**config.mk**
```make
export PLATFORM = asap7
export DESIGN_NAME = rank_change_logger
export DESIGN_NICKNAME = d
export VERILOG_FILES = /design/src/rtl/rank_pkg.sv /design/src/rtl/sync_fifo.sv /design/src/rtl/rank_change_logger.sv
export SDC_FILE = /design/constraint.sdc
export NUM_CORES = 1
export LEC_CHECK = 0
export ABC_AREA = 1
export BUFFER_PORTS_ARGS = -buffer_cell BUFx2_ASAP7_75t_R
export CAP_MARGIN = 15
export CORE_AREA = 0.8 0.8 29 29.2
export CORNER = WC
export DETAILED_ROUTE_END_ITERATION = 12
export DIE_AREA = 0 0 29.8 30
export SYNTH_ARGS = -nofsm -noshare
export SYNTH_HDL_FRONTEND = slang
export SYNTH_SLANG_ARGS = --single-unit
export TNS_END_PERCENT = 50
```
**constraint.sdc**
```tcl
# times in ps, capacitances in fF
create_clock -name clk -period 654 [get_ports clk]
set_input_delay 65.4 -clock clk [delete_from_list [all_inputs] [get_ports clk]]
set_output_delay 65.4 -clock clk [all_outputs]
set_load 1 [all_outputs]
```
**src/rtl/rank_pkg.sv**
```systemverilog
// Shared types and default sizing for the rank change logger.
package rank_pkg;

  localparam int DEF_DATA_WIDTH  = 32;
  localparam int DEF_STAMP_WIDTH = 16;
  localparam int DEF_DEPTH       = 8;

  // One logged change at the default sizing: new value plus its cycle stamp.
  typedef struct packed {
    logic [DEF_DATA_WIDTH-1:0]  value;
    logic [DEF_STAMP_WIDTH-1:0] stamp;
  } rank_event_t;

  // Width of an occupancy counter able to hold 0..depth.
  function automatic int count_width(input int depth);
    return $clog2(depth + 1);
  endfunction

endpackage

```
**src/rtl/sync_fifo.sv**
```systemverilog
// Small synchronous FIFO with register storage, exact occupancy count and
// synchronous clear. A push is accepted when not full, or when full and a pop
// is performed in the same cycle.
module sync_fifo
  import rank_pkg::*;
#(
  parameter int WIDTH = DEF_DATA_WIDTH + DEF_STAMP_WIDTH,
  parameter int DEPTH = DEF_DEPTH,
  localparam int AW   = $clog2(DEPTH),
  localparam int CW   = count_width(DEPTH)
) (
  input  logic             clk,
  input  logic             resetn,
  input  logic             clear,
  input  logic             push,
  input  logic [WIDTH-1:0] wdata,
  input  logic             pop,
  output logic [WIDTH-1:0] rdata,
  output logic             full,
  output logic             empty,
  output logic [CW-1:0]    count
);

  logic [WIDTH-1:0] mem [DEPTH];
  logic [AW-1:0]    wr_ptr;
  logic [AW-1:0]    rd_ptr;
  logic [CW-1:0]    count_q;
  logic             pop_ok;
  logic             push_ok;

  assign empty   = (count_q == '0);
  assign full    = (count_q == CW'(DEPTH));
  assign pop_ok  = pop && !empty;
  assign push_ok = push && (!full || pop_ok);
  assign count   = count_q;
  // Head entry is held in a register, so there is no path from wdata to rdata.
  assign rdata   = mem[rd_ptr];

  // Storage: cleared on reset/clear so a discarded head reads back as zero.
  always_ff @(posedge clk or negedge resetn) begin
    if (!resetn) begin
      for (int i = 0; i < DEPTH; i++) mem[i] <= '0;
    end else if (clear) begin
      for (int i = 0; i < DEPTH; i++) mem[i] <= '0;
    end else if (push_ok) begin
      mem[wr_ptr] <= wdata;
    end
  end

  // Pointers wrap naturally at DEPTH (power of two); count tracks occupancy.
  always_ff @(posedge clk or negedge resetn) begin
    if (!resetn) begin
      wr_ptr  <= '0;
      rd_ptr  <= '0;
      count_q <= '0;
    end else if (clear) begin
      wr_ptr  <= '0;
      rd_ptr  <= '0;
      count_q <= '0;
    end else begin
      if (push_ok) wr_ptr <= wr_ptr + 1'b1;
      if (pop_ok)  rd_ptr <= rd_ptr + 1'b1;
      case ({push_ok, pop_ok})
        2'b10:   count_q <= count_q + 1'b1;
        2'b01:   count_q <= count_q - 1'b1;
        default: count_q <= count_q;
      endcase
    end
  end

endmodule

```
**src/rtl/rank_change_logger.sv**
```systemverilog
// Watches the tracker output every cycle, logs each change as (value, stamp)
// into a small FIFO, and drains the events through a valid/ready port.
module rank_change_logger
  import rank_pkg::*;
#(
  parameter int DATA_WIDTH  = DEF_DATA_WIDTH,
  parameter int STAMP_WIDTH = DEF_STAMP_WIDTH,
  parameter int DEPTH       = DEF_DEPTH
) (
  input  logic                         clk,
  input  logic                         resetn,
  input  logic                         clear,
  input  logic [DATA_WIDTH-1:0]        din,
  output logic                         out_valid,
  input  logic                         out_ready,
  output logic [DATA_WIDTH-1:0]        out_value,
  output logic [STAMP_WIDTH-1:0]       out_stamp,
  output logic [$clog2(DEPTH+1)-1:0]   count,
  output logic                         overflow
);

  typedef struct packed {
    logic [DATA_WIDTH-1:0]  value;
    logic [STAMP_WIDTH-1:0] stamp;
  } event_t;

  localparam int EW = DATA_WIDTH + STAMP_WIDTH;

  logic [DATA_WIDTH-1:0]  prev_q;
  logic [STAMP_WIDTH-1:0] stamp_q;
  logic                   overflow_q;
  logic                   change;
  logic                   push;
  logic                   pop;
  logic                   fifo_full;
  logic                   fifo_empty;
  event_t                 wr_event;
  event_t                 head_event;
  logic [EW-1:0]          head_bits;

  // A change is any difference from the last sampled value; clear suppresses it.
  assign change   = (din != prev_q);
  assign push     = change && !clear;
  assign pop      = out_valid && out_ready && !clear;
  assign wr_event = '{value: din, stamp: stamp_q};

  sync_fifo #(
    .WIDTH (EW),
    .DEPTH (DEPTH)
  ) u_fifo (
    .clk    (clk),
    .resetn (resetn),
    .clear  (clear),
    .push   (push),
    .wdata  (wr_event),
    .pop    (pop),
    .rdata  (head_bits),
    .full   (fifo_full),
    .empty  (fifo_empty),
    .count  (count)
  );

  assign head_event = event_t'(head_bits);
  assign out_valid  = !fifo_empty;
  assign out_value  = head_event.value;
  assign out_stamp  = head_event.stamp;
  assign overflow   = overflow_q;

  // Last sampled tracker value and free-running cycle stamp.
  always_ff @(posedge clk or negedge resetn) begin
    if (!resetn) begin
      prev_q  <= '0;
      stamp_q <= '0;
    end else if (clear) begin
      prev_q  <= '0;
      stamp_q <= '0;
    end else begin
      prev_q  <= din;
      stamp_q <= stamp_q + 1'b1;
    end
  end

  // Sticky drop flag: set when a change arrives at a full FIFO with no pop.
  always_ff @(posedge clk or negedge resetn) begin
    if (!resetn) begin
      overflow_q <= 1'b0;
    end else if (clear) begin
      overflow_q <= 1'b0;
    end else if (push && fifo_full && !pop) begin
      overflow_q <= 1'b1;
    end
  end

endmodule

```
Word level (Yosys, flattened, before mapping)
Cells that the tools add are included.
Operators by class
  add/subtract/negate cells: 5
  $lt $le $gt $ge: 3
  equality and inequality tests: 4
  muxes and demuxes: 18
  bitwise operators: 2
  reductions and logical operators: 18
Operators by type and width (number)
  two-way mux 384 bit: 2
  bitwise mux 384 bit: 1
  binary-select mux 48 bit (select 3 bit): 1
  demux 48 bit (select 3 bit): 1
  two-way mux 48 bit: 3
  two-way mux 32 bit: 1
  != test 32 bit: 1
  adder 16 x 1 -> 16 bit (second input constant): 1
  two-way mux 16 bit: 1
  two-way mux 3 bit: 4
  >= comparator 4 bit (second input constant): 2
  logical AND 1 bit: 8
  NOT 3 -> 4 bit: 2
  case mux 4 bit (2 select lines): 1
  adder 3 x 1 -> 3 bit (second input constant): 2
  nonzero test 2 bit: 3
  adder 4 x 1 -> 4 bit (second input constant): 1
  equality test 4 bit (second input constant): 1
  zero test 1 bit: 4
  zero test 4 bit: 1
  < comparator 4 x 1 -> 1 bit (second input constant): 1
  two-way mux 4 bit: 1
  subtractor 4 x 1 -> 4 bit (second input constant): 1
  nonzero test 3 bit: 1
  other kinds (4): 5
Storage, ports and cells
  flip-flop bits (word level): 443
  bits of input ports: 36
  output and inout bits: 54
  word-level logic and storage cells: 64

Logic depth before layout (Yosys ltp)
Gate-level depths: netlist (run 1).
  depth after elaboration: 10
  gate-level depth with buffers: 14
  mapped depth without buffers: 13

Modules after synthesis
A second synthesis (run 1) with hierarchy kept.
Second synthesis, totals
  cell total of the unflattened synthesis: 1852
  area total of the unflattened synthesis: 318.296 µm²
By module, submodules not included
  sync_fifo: times used 1, cells each 1621, area each 281.438 µm², seq. area each 149.358 µm²
  rank_change_logger: times used 1, cells each 231, area each 36.858 µm², seq. area each 18.575 µm²

Least setup slack after synthesis (run 1)
No wires, ideal clock.
  kind: register to register
  start point: reg u_fifo.count_q[2], in the netlist u_fifo.count[2]
  end point: reg u_fifo.count_q[2], in the netlist u_fifo.count[2]
  setup time: 34.8 ps
  arrival time: 536.7 ps
  required time: 619.2 ps
  setup slack: 82.5 ps
  stages on the path, launching flop included: 11
  buffers on the path: 0
  clock period less this slack: 571.5 ps
  path through: DFFASRHQNx1 -> AND3x2 -> NAND2x2 -> NAND2x2 -> NOR2x1 -> NAND3x1 -> INVx1 -> FAx1 -> XNOR2x2 -> XOR2x2 -> AO21x1
Between the ends
  word-level cells in the longest chain between the ends: 10
  elaborated cells on any way between the ends: 16
  classes of those cells: add/sub (2); eq/ne (3); mux (2); reduce/logical (9)
RTL lines
  start: declaration: RTL line sync_fifo.sv:27  | logic [CW-1:0] count_q;
  start signal: assignment: RTL line sync_fifo.sv:64  | 2'b10: count_q <= count_q + 1'b1;
  start signal: assignment: RTL line sync_fifo.sv:65  | 2'b01: count_q <= count_q - 1'b1;
  start signal: assignment: RTL line sync_fifo.sv:66  | default: count_q <= count_q;
  zero test 4 bit (*): RTL line sync_fifo.sv:31  | assign empty = (count_q == '0);
  zero test 1 bit (*): RTL line rank_change_logger.sv:64  | assign out_valid = !fifo_empty;
  via out_valid: RTL line rank_change_logger.sv:14  | output logic out_valid,
  logical AND 1 bit (2 in series): RTL line rank_change_logger.sv:44  | assign pop = out_valid && out_ready && !clear;
  logical AND 1 bit (*): RTL line sync_fifo.sv:33  | assign pop_ok = pop && !empty;
  logical OR 1 bit: RTL line sync_fifo.sv:34  | assign push_ok = push && (!full || pop_ok);
  logical AND 1 bit: RTL line sync_fifo.sv:34
  equality test 2 x 1 -> 1 bit or equality test 2 bit (tied branches): RTL line sync_fifo.sv:63  | case ({push_ok, pop_ok})
  case mux 4 bit (2 select lines): RTL line sync_fifo.sv:63
  two-way mux 4 bit: RTL line sync_fifo.sv:56  | end else if (clear) begin
Mark *: on every way through the listed nets, which the timed path passes. The rest lies on a longest branch.
A chain may end at the register's enable or synchronous reset.

Worst setup path after layout (run 1)
  start point: reg u_fifo.rd_ptr[0]
  end point: out out_value[21]
Between the ends
  word-level cells in the longest chain between the ends: 4
RTL lines
  start: declaration: RTL line sync_fifo.sv:26  | logic [AW-1:0] rd_ptr;
  start signal: assignment: RTL line sync_fifo.sv:62  | if (pop_ok) rd_ptr <= rd_ptr + 1'b1;
  NOT 3 -> 4 bit (not written as such): RTL line sync_fifo.sv:37  | assign rdata = mem[rd_ptr];
  binary-select mux 48 bit (select 3 bit): RTL line sync_fifo.sv:37
  two-way mux 48 bit (not written as such) (2 in series): RTL line sync_fifo.sv:37
  end: declaration: RTL line rank_change_logger.sv:16  | output logic [DATA_WIDTH-1:0] out_value,
No other way between the ends. The select of a mux whose other input is x is not followed.

==> results of run 1 <==
## cell usage in the layout (no fill, tap or decap), types with 45 or more instances in the layout
| master | n |
|---|---|
| BUFx2 | 172 |
| AO21x1 | 206 |
| OA21x2 | 98 |
| OAI22x1 | 386 |
| AOI22x1 | 48 |
| NOR2x1 | 64 |
| AOI221x1 | 45 |
| INVx1 | 167 |
| DFFASRHQNx1 | 443 |
| NAND2x1 | 67 |
| TIEHIx1 | 443 |
## metal layers
layer / up-vias / share of wire
M6: 0 / 0
M3: 1532 / 0.50
M5: 0 / 0.018
M4: 114 / 0.10
M7: - / 0
M2: 13200 / 0.38
M1: 7181 / -
## synth_stat cells (all sizes together)
cell	instances
AND3	21
INV	173
AOI221	45
OAI22	386
DFFASRHQN	443
AO221	3
OR3	4
BUF	155
NOR3	3
OAI21	11
OA21	98
NOR2	64
AOI22	48
OA211	4
NAND3	6
OR2	4
NAND2	74
XOR2	21
AO32	1
TIEHI	1
AND2	44
FA	1
AOI21	9
AO21	206
XNOR2	1
## report_power, final
part           switching (W)  internal, W  total [W]
combinational       0.000194     0.000132   0.000328
sequential         0.0000134     0.000382   0.000397
clock               0.000230     0.000246   0.000476
## worst max-delay path, cell delays in order, from the launching register on
cell and delay (ps):
DFFASRHQNx1 94, BUFx6f 39, BUFx10 46, BUFx12f 47, AO21x1 35, AO21x1 34
OA21x2 27, OA21x2 28, AOI22x1 25, BUFx2 39
## path summary, 6_finish.rpt
path	end	startpoint	cells after the start
worst max-delay path	out_value[21]	u_fifo.rd_ptr[0]	9
worst max register to register	u_fifo.mem[351]	prev_q[20]	12
min in group clk	prev_q[27]	din[27]	3
worst min-delay path	prev_q[13]	resetn	3
max in group asynchronous	u_fifo.mem[288]	resetn	3
worst min register to register	u_fifo.mem[353]	u_fifo.mem[353]	1
## through the flow
step                cells  TNS (ps)  setup WS (ps)  utilization
floorplan            2268         0           82.5            -
global placement     2526         0           62.2        0.430
detailed placement   2526         0           63.3        0.430
CTS                  2643         0           2.80        0.450
global route         2648     -7.91          -4.73        0.451
finish               2648         0           12.7        0.451
## logic make-up (layout without fill, tap and decap cells)
kind of cell,Yosys count,after routing,share of synthesized area
and+or+nand+nor,220,220,0.0644
xor gates and xnor gates,22,22,0.0112
buffers and inverters,328,445,0.0621
DFF,443,443,0.532
AOI/OAI and AO/OA,811,811,0.329
other,1,443,0.000139
adders and majority gates,1,1,0.000647
## sequential cells by signal (all words and copies together), names as in the netlist
register and flops:
overflow 1, prev_q 32, stamp_q 16, u_fifo.mem 384, u_fifo.count 4, u_fifo.wr_ptr 3
u_fifo.rd_ptr 3
## timing repair
item | CTS | global route
setup endpoints to repair | 48 | 26
cloned | 0 | 1
pin swaps | 0 | 0
endpoints found under the hold margin | 90 | 0
hold buffers | 66 | 0
setup buffers | 3 | 4
## layout make-up
cell class / instances / area, um2
Multi-Input combinational cell: 1054 / 128
Fill cell: 3845 / 438
Timing Repair Buffer: 224 / 19.6
Clock buffer: 35 / 9.43
Inverter: 173 / 7.74
Tap cell: 263 / 7.67
Sequential cell: 443 / 168
Tie cell: 443 / 19.4
Clock inverter: 13 / 1.18
==> results.txt, run 1 <==
final period utilization = 0.981
post-route DRC violation count = 0
required time of the critical path = 589 ps
routed length per placed instance = 3.09 um
post-DR vias/cell = 8.30
largest net degree at the start of global routing = 71
Tot Pwr = 0.00120 W
Initial Util = 0.395
M4 Track Usage GR = 0.0178
worst hold slack = -0.490 ps
Num CTS Buffers = 26
Max FO, Critical Path = 25
peak supply drop = 2.03 mV
Layout Skew = 15.9 ps
CTS H-tree depth = 1
Slew HR = 0.213
# rows = 105
IO Pins = 90
Die ar. = 894 um2
Final Hold Fails = 3
Max Slew Vio Count = 0
GR Layer Usage M2 = 0.272
first-pass GRT wire length = 12,200 um
register area share after synthesis = 0.532
Worst Hold Class = input pin to asynchronous set/reset pin
Post-DP Area = 344 um2
fin crit period = 641 ps
total clock sinks = 443
Worst Setup End Kind = output port
wire length on M2 = 3090 um
Synth cell types = 30
post-synth top area share = 0.532
mapped cell area = 315 um2
final wirelength = 8180 um
setup slack, reg-to-reg = 42 ps
DR WL M3 = 4110 um
maxcap violations = 0
# nets final = 2,402
GRT Total Usage = 0.108
Worst Tran Pin Value = 252 ps
crit path kind = flop to output port
Vias = 22,000
CTS tree = built
Synth Instances = 1,826
M3 usage = 0.225
DR iter-0 viols = 601
global routing's busiest layer = M2
#FFs+latches synth = 443
top post-synthesis cells by area = DFFASRHQNx1 (53%), OAI22x1 (18%), AO21x1 (5.7%)
grt total ovfl = 0
Leak = 3390 nW
insertion delay of the later-clocked pin in the worst-skew pair = 143 ps
critical path data arrival time = 576 ps
Clk pin slew, worst setup/hold paths = 25 ps
Routed Antenna Nets = 0
synth warn = 1
Final Instance Area = 361 um2
clk root buf = BUFx8
failing checks = hold timing
first-pass iteration count of the detailed router = 4
port bufs = 89
fraction of layout cells with a size suffix above 1 = 0.192
Setup Viol. Count Final = 0
Power Dens Cells = 3330 nW/um2
die width = 29.8 um
fmax = 1560 MHz
Synth area leader = DFFASRHQNx1
P&R area growth vs syn = 14.4%
Antenna diodes = 0
status = complete, but fails checks
vias in the first global route = 19,600
M4 WL = 822 um
gpl congestion = 0.560
Max clock buf depth = 3
startpoint types = flop
Synth Area per Inst = 0.173 um2
DP Wirelength = 4900 um
CORE AREA = 799 um2
Die H = 30 um
No activity file was read; power rests on OpenSTA's default activity.
==> inputs of run 2 (changes only) <==
--- a/config.mk
+++ b/config.mk
@@ -8,10 +8,11 @@
 export ABC_AREA = 1
 export BUFFER_PORTS_ARGS = -buffer_cell BUFx2_ASAP7_75t_R
 export CAP_MARGIN = 15
-export CORE_AREA = 0.8 0.8 29 29.2
+export CORE_AREA = 0.8 0.8 26.1 26.3
 export CORNER = WC
 export DETAILED_ROUTE_END_ITERATION = 12
-export DIE_AREA = 0 0 29.8 30
+export DIE_AREA = 0 0 26.9 27.1
+export PLACE_DENSITY = 0.68
 export SYNTH_ARGS = -nofsm -noshare
 export SYNTH_HDL_FRONTEND = slang
 export SYNTH_SLANG_ARGS = --single-unit
==> results.txt, run 2 (synthesis gave the netlist of run 1 again) <==
Tot Pwr = 0.00121 W
CORE AREA = 641 um2
Final Hold Fails = 0
area of the multi-input gates = 128 um2
post-DR vias/cell = 8.39
DR iter-0 viols = 542
first-pass GRT wire length = 11,800 um
insertion delay of the later-clocked pin in the worst-skew pair = 142 ps
Layout Skew = 17.6 ps
fill count = 3,139
Clk pin slew, worst setup/hold paths = 24 ps
Worst Tran Pin Value = 263 ps
peak supply drop = 1.85 mV
CTS H-tree depth = 1
Largest regs = u_fifo.mem x384, prev_q x32, stamp_q x16
Final Non-Filler Cells = 2,615
Routed Antenna Nets = 0
hold worst-path end = prev_q[27]
setup slack, reg-to-reg = 37 ps
Cells after DPL = 2,495
final wirelength = 7800 um
port bufs = 89
Final Instance Area = 359 um2
RR Startpoint = prev_q[31]
critical path data arrival time = 572 ps
fin crit period = 638 ps
IO Pins = 90
Max FO, Critical Path = 38
hold path start = din[27]
status = complete, no violations
fraction of layout cells with a size suffix above 1 = 0.190
Max clock buf depth = 3
routed length per placed instance = 2.98 um
first-pass iteration count of the detailed router = 4
FF/Latch Area = 168 um2
Top reg by flops = u_fifo.mem
maxcap violations = 0
Post-DP Area = 342 um2
CTS tree = built
final worst-path setup slack = 16.1 ps
die width = 26.9 um
Die H = 27.1 um
Initial Util = 0.492
Worst Setup End Kind = output port
gpl congestion = 0.566
Power Dens Cells = 3370 nW/um2
RR Endpoint = u_fifo.mem[339]
most frequent cells in the layout = DFFASRHQNx1 (443), TIEHIx1 (443), OAI22x1 (386)
worst hold stages = 3
Vias = 21,900
Leak = 3370 nW
startpoint types = flop
Die ar. = 729 um2
vias in the first global route = 19,400
RSZ-0062 raised after global routing = yes
crit path kind = flop to output port
Setup Viol. Count Final = 0
fmax = 1570 MHz
DP Wirelength = 4560 um
post-route DRC violation count = 0
# nets final = 2,397
clk root buf = BUFx8
Num CTS Buffers = 26
grt total ovfl = 0
# rows = 94
max FFs per register = 384
largest net degree at the start of global routing = 77
R2R cell count = 12
total clock sinks = 443
utilization after layout = 0.560
Slew HR = 0.179
final period utilization = 0.975
GRT Total Usage = 0.128
Worst Hold Class = input pin to flop
P&R area growth vs syn = 13.9%
Antenna diodes = 0
DP Worst Slack = 58.3 ps
required time of the critical path = 589 ps
Max Slew Vio Count = 0
run 2: changes by cell type in the layout (fill, tap and decap cells not counted):
cell and change:
BUFx10 +3, BUFx12f -3, BUFx2 +1, BUFx3 +2, BUFx4f +2, BUFx6f -7
BUFx8 +5, INVx2 +1, INVx3 -5, INVx4 -2, INVx5 -1, INVx6 -1
INVx8 -1
run 2: final cells by class:
| cell class | count | area share |
|---|---|---|
| Sequential cell | 443 | 0.467 |
| Multi-Input combinational cell | 1054 | 0.356 |
| Tie cell | 443 | 0.0539 |
| Timing Repair Buffer | 218 | 0.0505 |
| Clock buffer | 44 | 0.0306 |
| Inverter | 173 | 0.0216 |
| Tap cell | 236 | 0.0192 |
| Clock inverter | 3 | 0.000690 |
| Timing Repair inverter | 1 | 0.000162 |
run 2: how the worst max path moves through the flow:
| stage | startpoint | endpoint | slack [ps] | cells after the start |
|---|---|---|---|---|
| global route | u_fifo.rd_ptr[0] | out_value[15] | -5 | 8 |
| CTS | u_fifo.rd_ptr[1] | out_value[15] | 4 | 7 |
| floorplan | u_fifo.count[2] | u_fifo.count[2] | 82 | 10 |
| global placement | prev_q[30] | u_fifo.wr_ptr[2] | 67 | 12 |
| finish | u_fifo.rd_ptr[0] | out_value[5] | 16 | 8 |
| detailed placement | prev_q[31] | u_fifo.mem[339] | 58 | 12 |
run 2: report_power, final:
group          internal [W]  total [W]  switching (W)
clock              0.000275   0.000493       0.000218
sequential         0.000383   0.000397      0.0000134
combinational      0.000127   0.000320       0.000190
total              0.000785    0.00121       0.000421
run 2: critical path, stage by stage, from the launching register on:
cell and delay (ps):
DFFASRHQNx1 93, BUFx3 42, BUFx4 82, AO21x1 52
AO21x1 34, OA21x2 27, OA21x2 27, AOI22x1 28
BUFx2 39
run 2: repair_timing:
action,4_1_cts,5_1_grt
hold endpoints to repair,112,1
cloned,1,0
hold buffers,65,1
setup buffers,6,0
endpoints found under the setup margin,48,40
run 2: layer usage:
layer	wire, um	global-route usage	vias to the layer above
M1	-	-	7170
M2	2670	0.312	12900
M3	4030	0.272	1749
M4	926	0.0230	150
M5	163	0.0173	2
M6	3	0	0
M7	0	0	-
run 2: through the flow:
stage               hold WS, ps  setup TNS [ps]
global route             0.0168           -11.6
detailed placement         81.1               0
finish                     6.72               0
floorplan                  37.2               0
global placement           80.4               0
CTS                       0.877               0
==> inputs of run 3 (changes only) <==
--- a/config.mk
+++ b/config.mk
@@ -5,13 +5,12 @@
 export SDC_FILE = /design/constraint.sdc
 export NUM_CORES = 1
 export LEC_CHECK = 0
-export ABC_AREA = 1
 export BUFFER_PORTS_ARGS = -buffer_cell BUFx2_ASAP7_75t_R
 export CAP_MARGIN = 15
-export CORE_AREA = 0.8 0.8 26.1 26.3
+export CORE_AREA = 0.8 0.8 29 29.2
 export CORNER = WC
 export DETAILED_ROUTE_END_ITERATION = 12
-export DIE_AREA = 0 0 26.9 27.1
+export DIE_AREA = 0 0 29.8 30
 export PLACE_DENSITY = 0.68
 export SYNTH_ARGS = -nofsm -noshare
 export SYNTH_HDL_FRONTEND = slang
==> results.txt, run 3 <==
Worst Setup End Kind = output port
DR iter-0 viols = 712
Worst Path Buf+Inv = 3
CTS H-tree depth = 1
Synth Area per Inst = 0.137 um2
post-DR vias/cell = 8.06
# nets final = 3,206
failing checks = hold timing, setup timing
Primary FF master, synth = DFFASRHQNx1
Die ar. = 894 um2
M3 usage = 0.277
fin crit period = 688 ps
largest net degree at the start of global routing = 95
fraction of layout cells with a size suffix above 1 = 0.272
GRT Total Usage = 0.124
die width = 29.8 um
max FFs per register = 384
wire length on M2 = 3090 um
Sum Neg Setup Slack = -185 ps
Async SR Flop Fraction = 1.00
final period utilization = 1.05
final worst-path setup slack = -34.3 ps
CP max-delay cell = OA211x2
critical path data arrival time = 623 ps
first-pass GRT wire length = 14,200 um
maxcap violations = 0
Top reg by flops = u_fifo.mem
mapped cell area = 393 um2
slowest cell delay on critical path = 119 ps
# rows = 105
insertion delay of the later-clocked pin in the worst-skew pair = 148 ps
CORE AREA = 799 um2
Num CTS Buffers = 27
CTS tree = built
Crit path max-delay family = compound AO/OA/AOI/OAI gates
crit path kind = flop to output port
post-route DRC violation count = 0
first-pass iteration count of the detailed router = 4
required time of the critical path = 589 ps
fill count = 4,045
routed length per placed instance = 2.73 um
P&R area growth vs syn = 4.64%
Worst Tran Pin Value = 272 ps
IO Pins = 90
Routed Antenna Nets = 0
M4 WL = 1120 um
port bufs = 89
total clock sinks = 443
fmax = 1450 MHz
global routing's busiest layer = M2
Clk pin slew, worst setup/hold paths = 25 ps
post-synth top area share = 0.428
register area share after synthesis = 0.428
Layout Skew = 21.2 ps
Max FO, Critical Path = 92
Worst Hold Class = input pin to asynchronous set/reset pin
Power Dens Cells = 3070 nW/um2
Synth cell types = 43
Leak = 4570 nW
DP Wirelength = 5710 um
gpl congestion = 0.578
Max clock buf depth = 3
Max Slew Vio Count = 0
Setup Viol. Count Final = 10
Final Hold Fails = 5
Synth area leader = DFFASRHQNx1
final wirelength = 9420 um
utilization after layout = 0.514
GR Layer Usage M2 = 0.286
status = complete, but fails checks
Slew HR = 0.151
peak supply drop = 2.67 mV
crit path cell chain = BUFx6f > BUFx12f > OA211x2 > OR3x1 > OA21x2 > BUFx2
count leader, synth = DFFASRHQNx1
Largest regs = u_fifo.mem x384, prev_q x32, stamp_q x16
DR WL M3 = 5020 um
area of the multi-input gates = 173 um2
clk root buf = BUFx8
#FFs+latches synth = 443
Vias = 27,800
M4 Track Usage GR = 0.0174
Synth Instances = 2,860
most frequent cells in the layout = DFFASRHQNx1 (443), TIEHIx1 (443), AO21x1 (298)
synth warn = 1
vias in the first global route = 24,600
top post-synthesis cells by area = DFFASRHQNx1 (43%), OA211x2 (7.7%), AO21x1 (6.6%)
grt total ovfl = 0
Antenna diodes = 0
FF/Latch Area = 168 um2
startpoint types = flop
worst hold slack = -3.64 ps
Die H = 30 um
most frequent cells after synthesis = DFFASRHQNx1 (443), AO21x1 (298), AND3x1 (295), NOR2x1 (276), OA211x2 (259)
Initial Util = 0.491
==> run 3: cell types whose count changed in the layout (fill, tap and decap cells not counted), sizes merged, moves of 20 or more <==
cell    previous run  this run
AOI22             48         1
INV              177       256
NOR2              64       276
AND3              21       295
OR2                4        40
AOI221            45         1
OAI21             11        39
AOI211             0        20
OA21              98        50
OAI22            386         0
OA211              4       259
AO21             206       428
OR3                4        58
NAND2             74       167
==> run 3: timing repair <==
| item | in CTS | in global routing |
|---|---|---|
| endpoints found under the setup margin | 45 | 176 |
| setup buffers | 0 | 6 |
| hold buffers | 31 | 1 |
| hold endpoints to repair | 118 | 1 |
| pin swaps | 0 | 2 |
==> run 3: tightest hold or removal path, cell delays in order <==
cell   delay, ps
BUFx2         20
BUFx8         37
BUFx8         61
==> run 3: cell type report <==
| type | count | share of cell area |
|---|---|---|
| multi-input combinational | 1769 | 0.420 |
| tie | 443 | 0.0472 |
| inverter | 242 | 0.0262 |
| clock inverter | 15 | 0.00397 |
| timing repair buffer | 243 | 0.0533 |
| tap | 263 | 0.0187 |
| clock buffer | 32 | 0.0220 |
| sequential | 443 | 0.409 |
==> run 3: stage by stage <==
stage                     hold WS (ps)  cell area [um2]  setup WS [ps]  total power, W  cells
after floorplan                   37.2              412           86.0        0.000716   3302
after global placement            93.0              396           21.8        0.000784   3365
after detailed placement          92.5              396           20.1        0.000786   3365
after CTS                        0.761              410          -9.53         0.00126   3443
after global routing             0.909              411          -42.6         0.00130   3450
final                            -3.64              411          -34.3         0.00126   3450
==> run 3: worst paths after layout <==
| check | depth (start not counted) | slack, ps | endpoint | startpoint |
|---|---|---|---|---|
| worst min register to register | 1 | 92 | u_fifo.mem[338] | u_fifo.mem[338] |
| worst max register to register | 7 | 16 | u_fifo.mem[96] | prev_q[27] |
| min in group clk | 3 | 9 | prev_q[2] | din[2] |
| worst min-delay path | 3 | -4 | u_fifo.mem[373] | resetn |
| worst max-delay path | 6 | -34 | out_value[8] | u_fifo.rd_ptr[1] |
| max in group asynchronous | 3 | 542 | u_fifo.mem[103] | resetn |
==> run 3: kinds of logic after synthesis <==
kind of cell,count (synthesis),synth area share
buffers and inverters,647,0.133
other,1,0.000111
xor gates and xnor gates,29,0.0119
and+or+nand+nor,922,0.209
DFF,443,0.428
adders and majority gates,1,0.000520
AOI/OAI and AO/OA,817,0.218
==> run 3: routing by layer <==
| metal | vias to the layer above | share of wire |
|---|---|---|
| M4 | 182 | 0.12 |
| M6 | 0 | 0 |
| M7 | - | 0 |
| M1 | 9671 | - |
| M3 | 2150 | 0.53 |
| M5 | 2 | 0.021 |
| M2 | 15800 | 0.33 |
==> run 3: where the power goes <==
group          internal (W)  total (W)  switching, W
sequential         0.000404   0.000423     0.0000182
clock              0.000240   0.000475      0.000235
combinational      0.000168   0.000365      0.000193
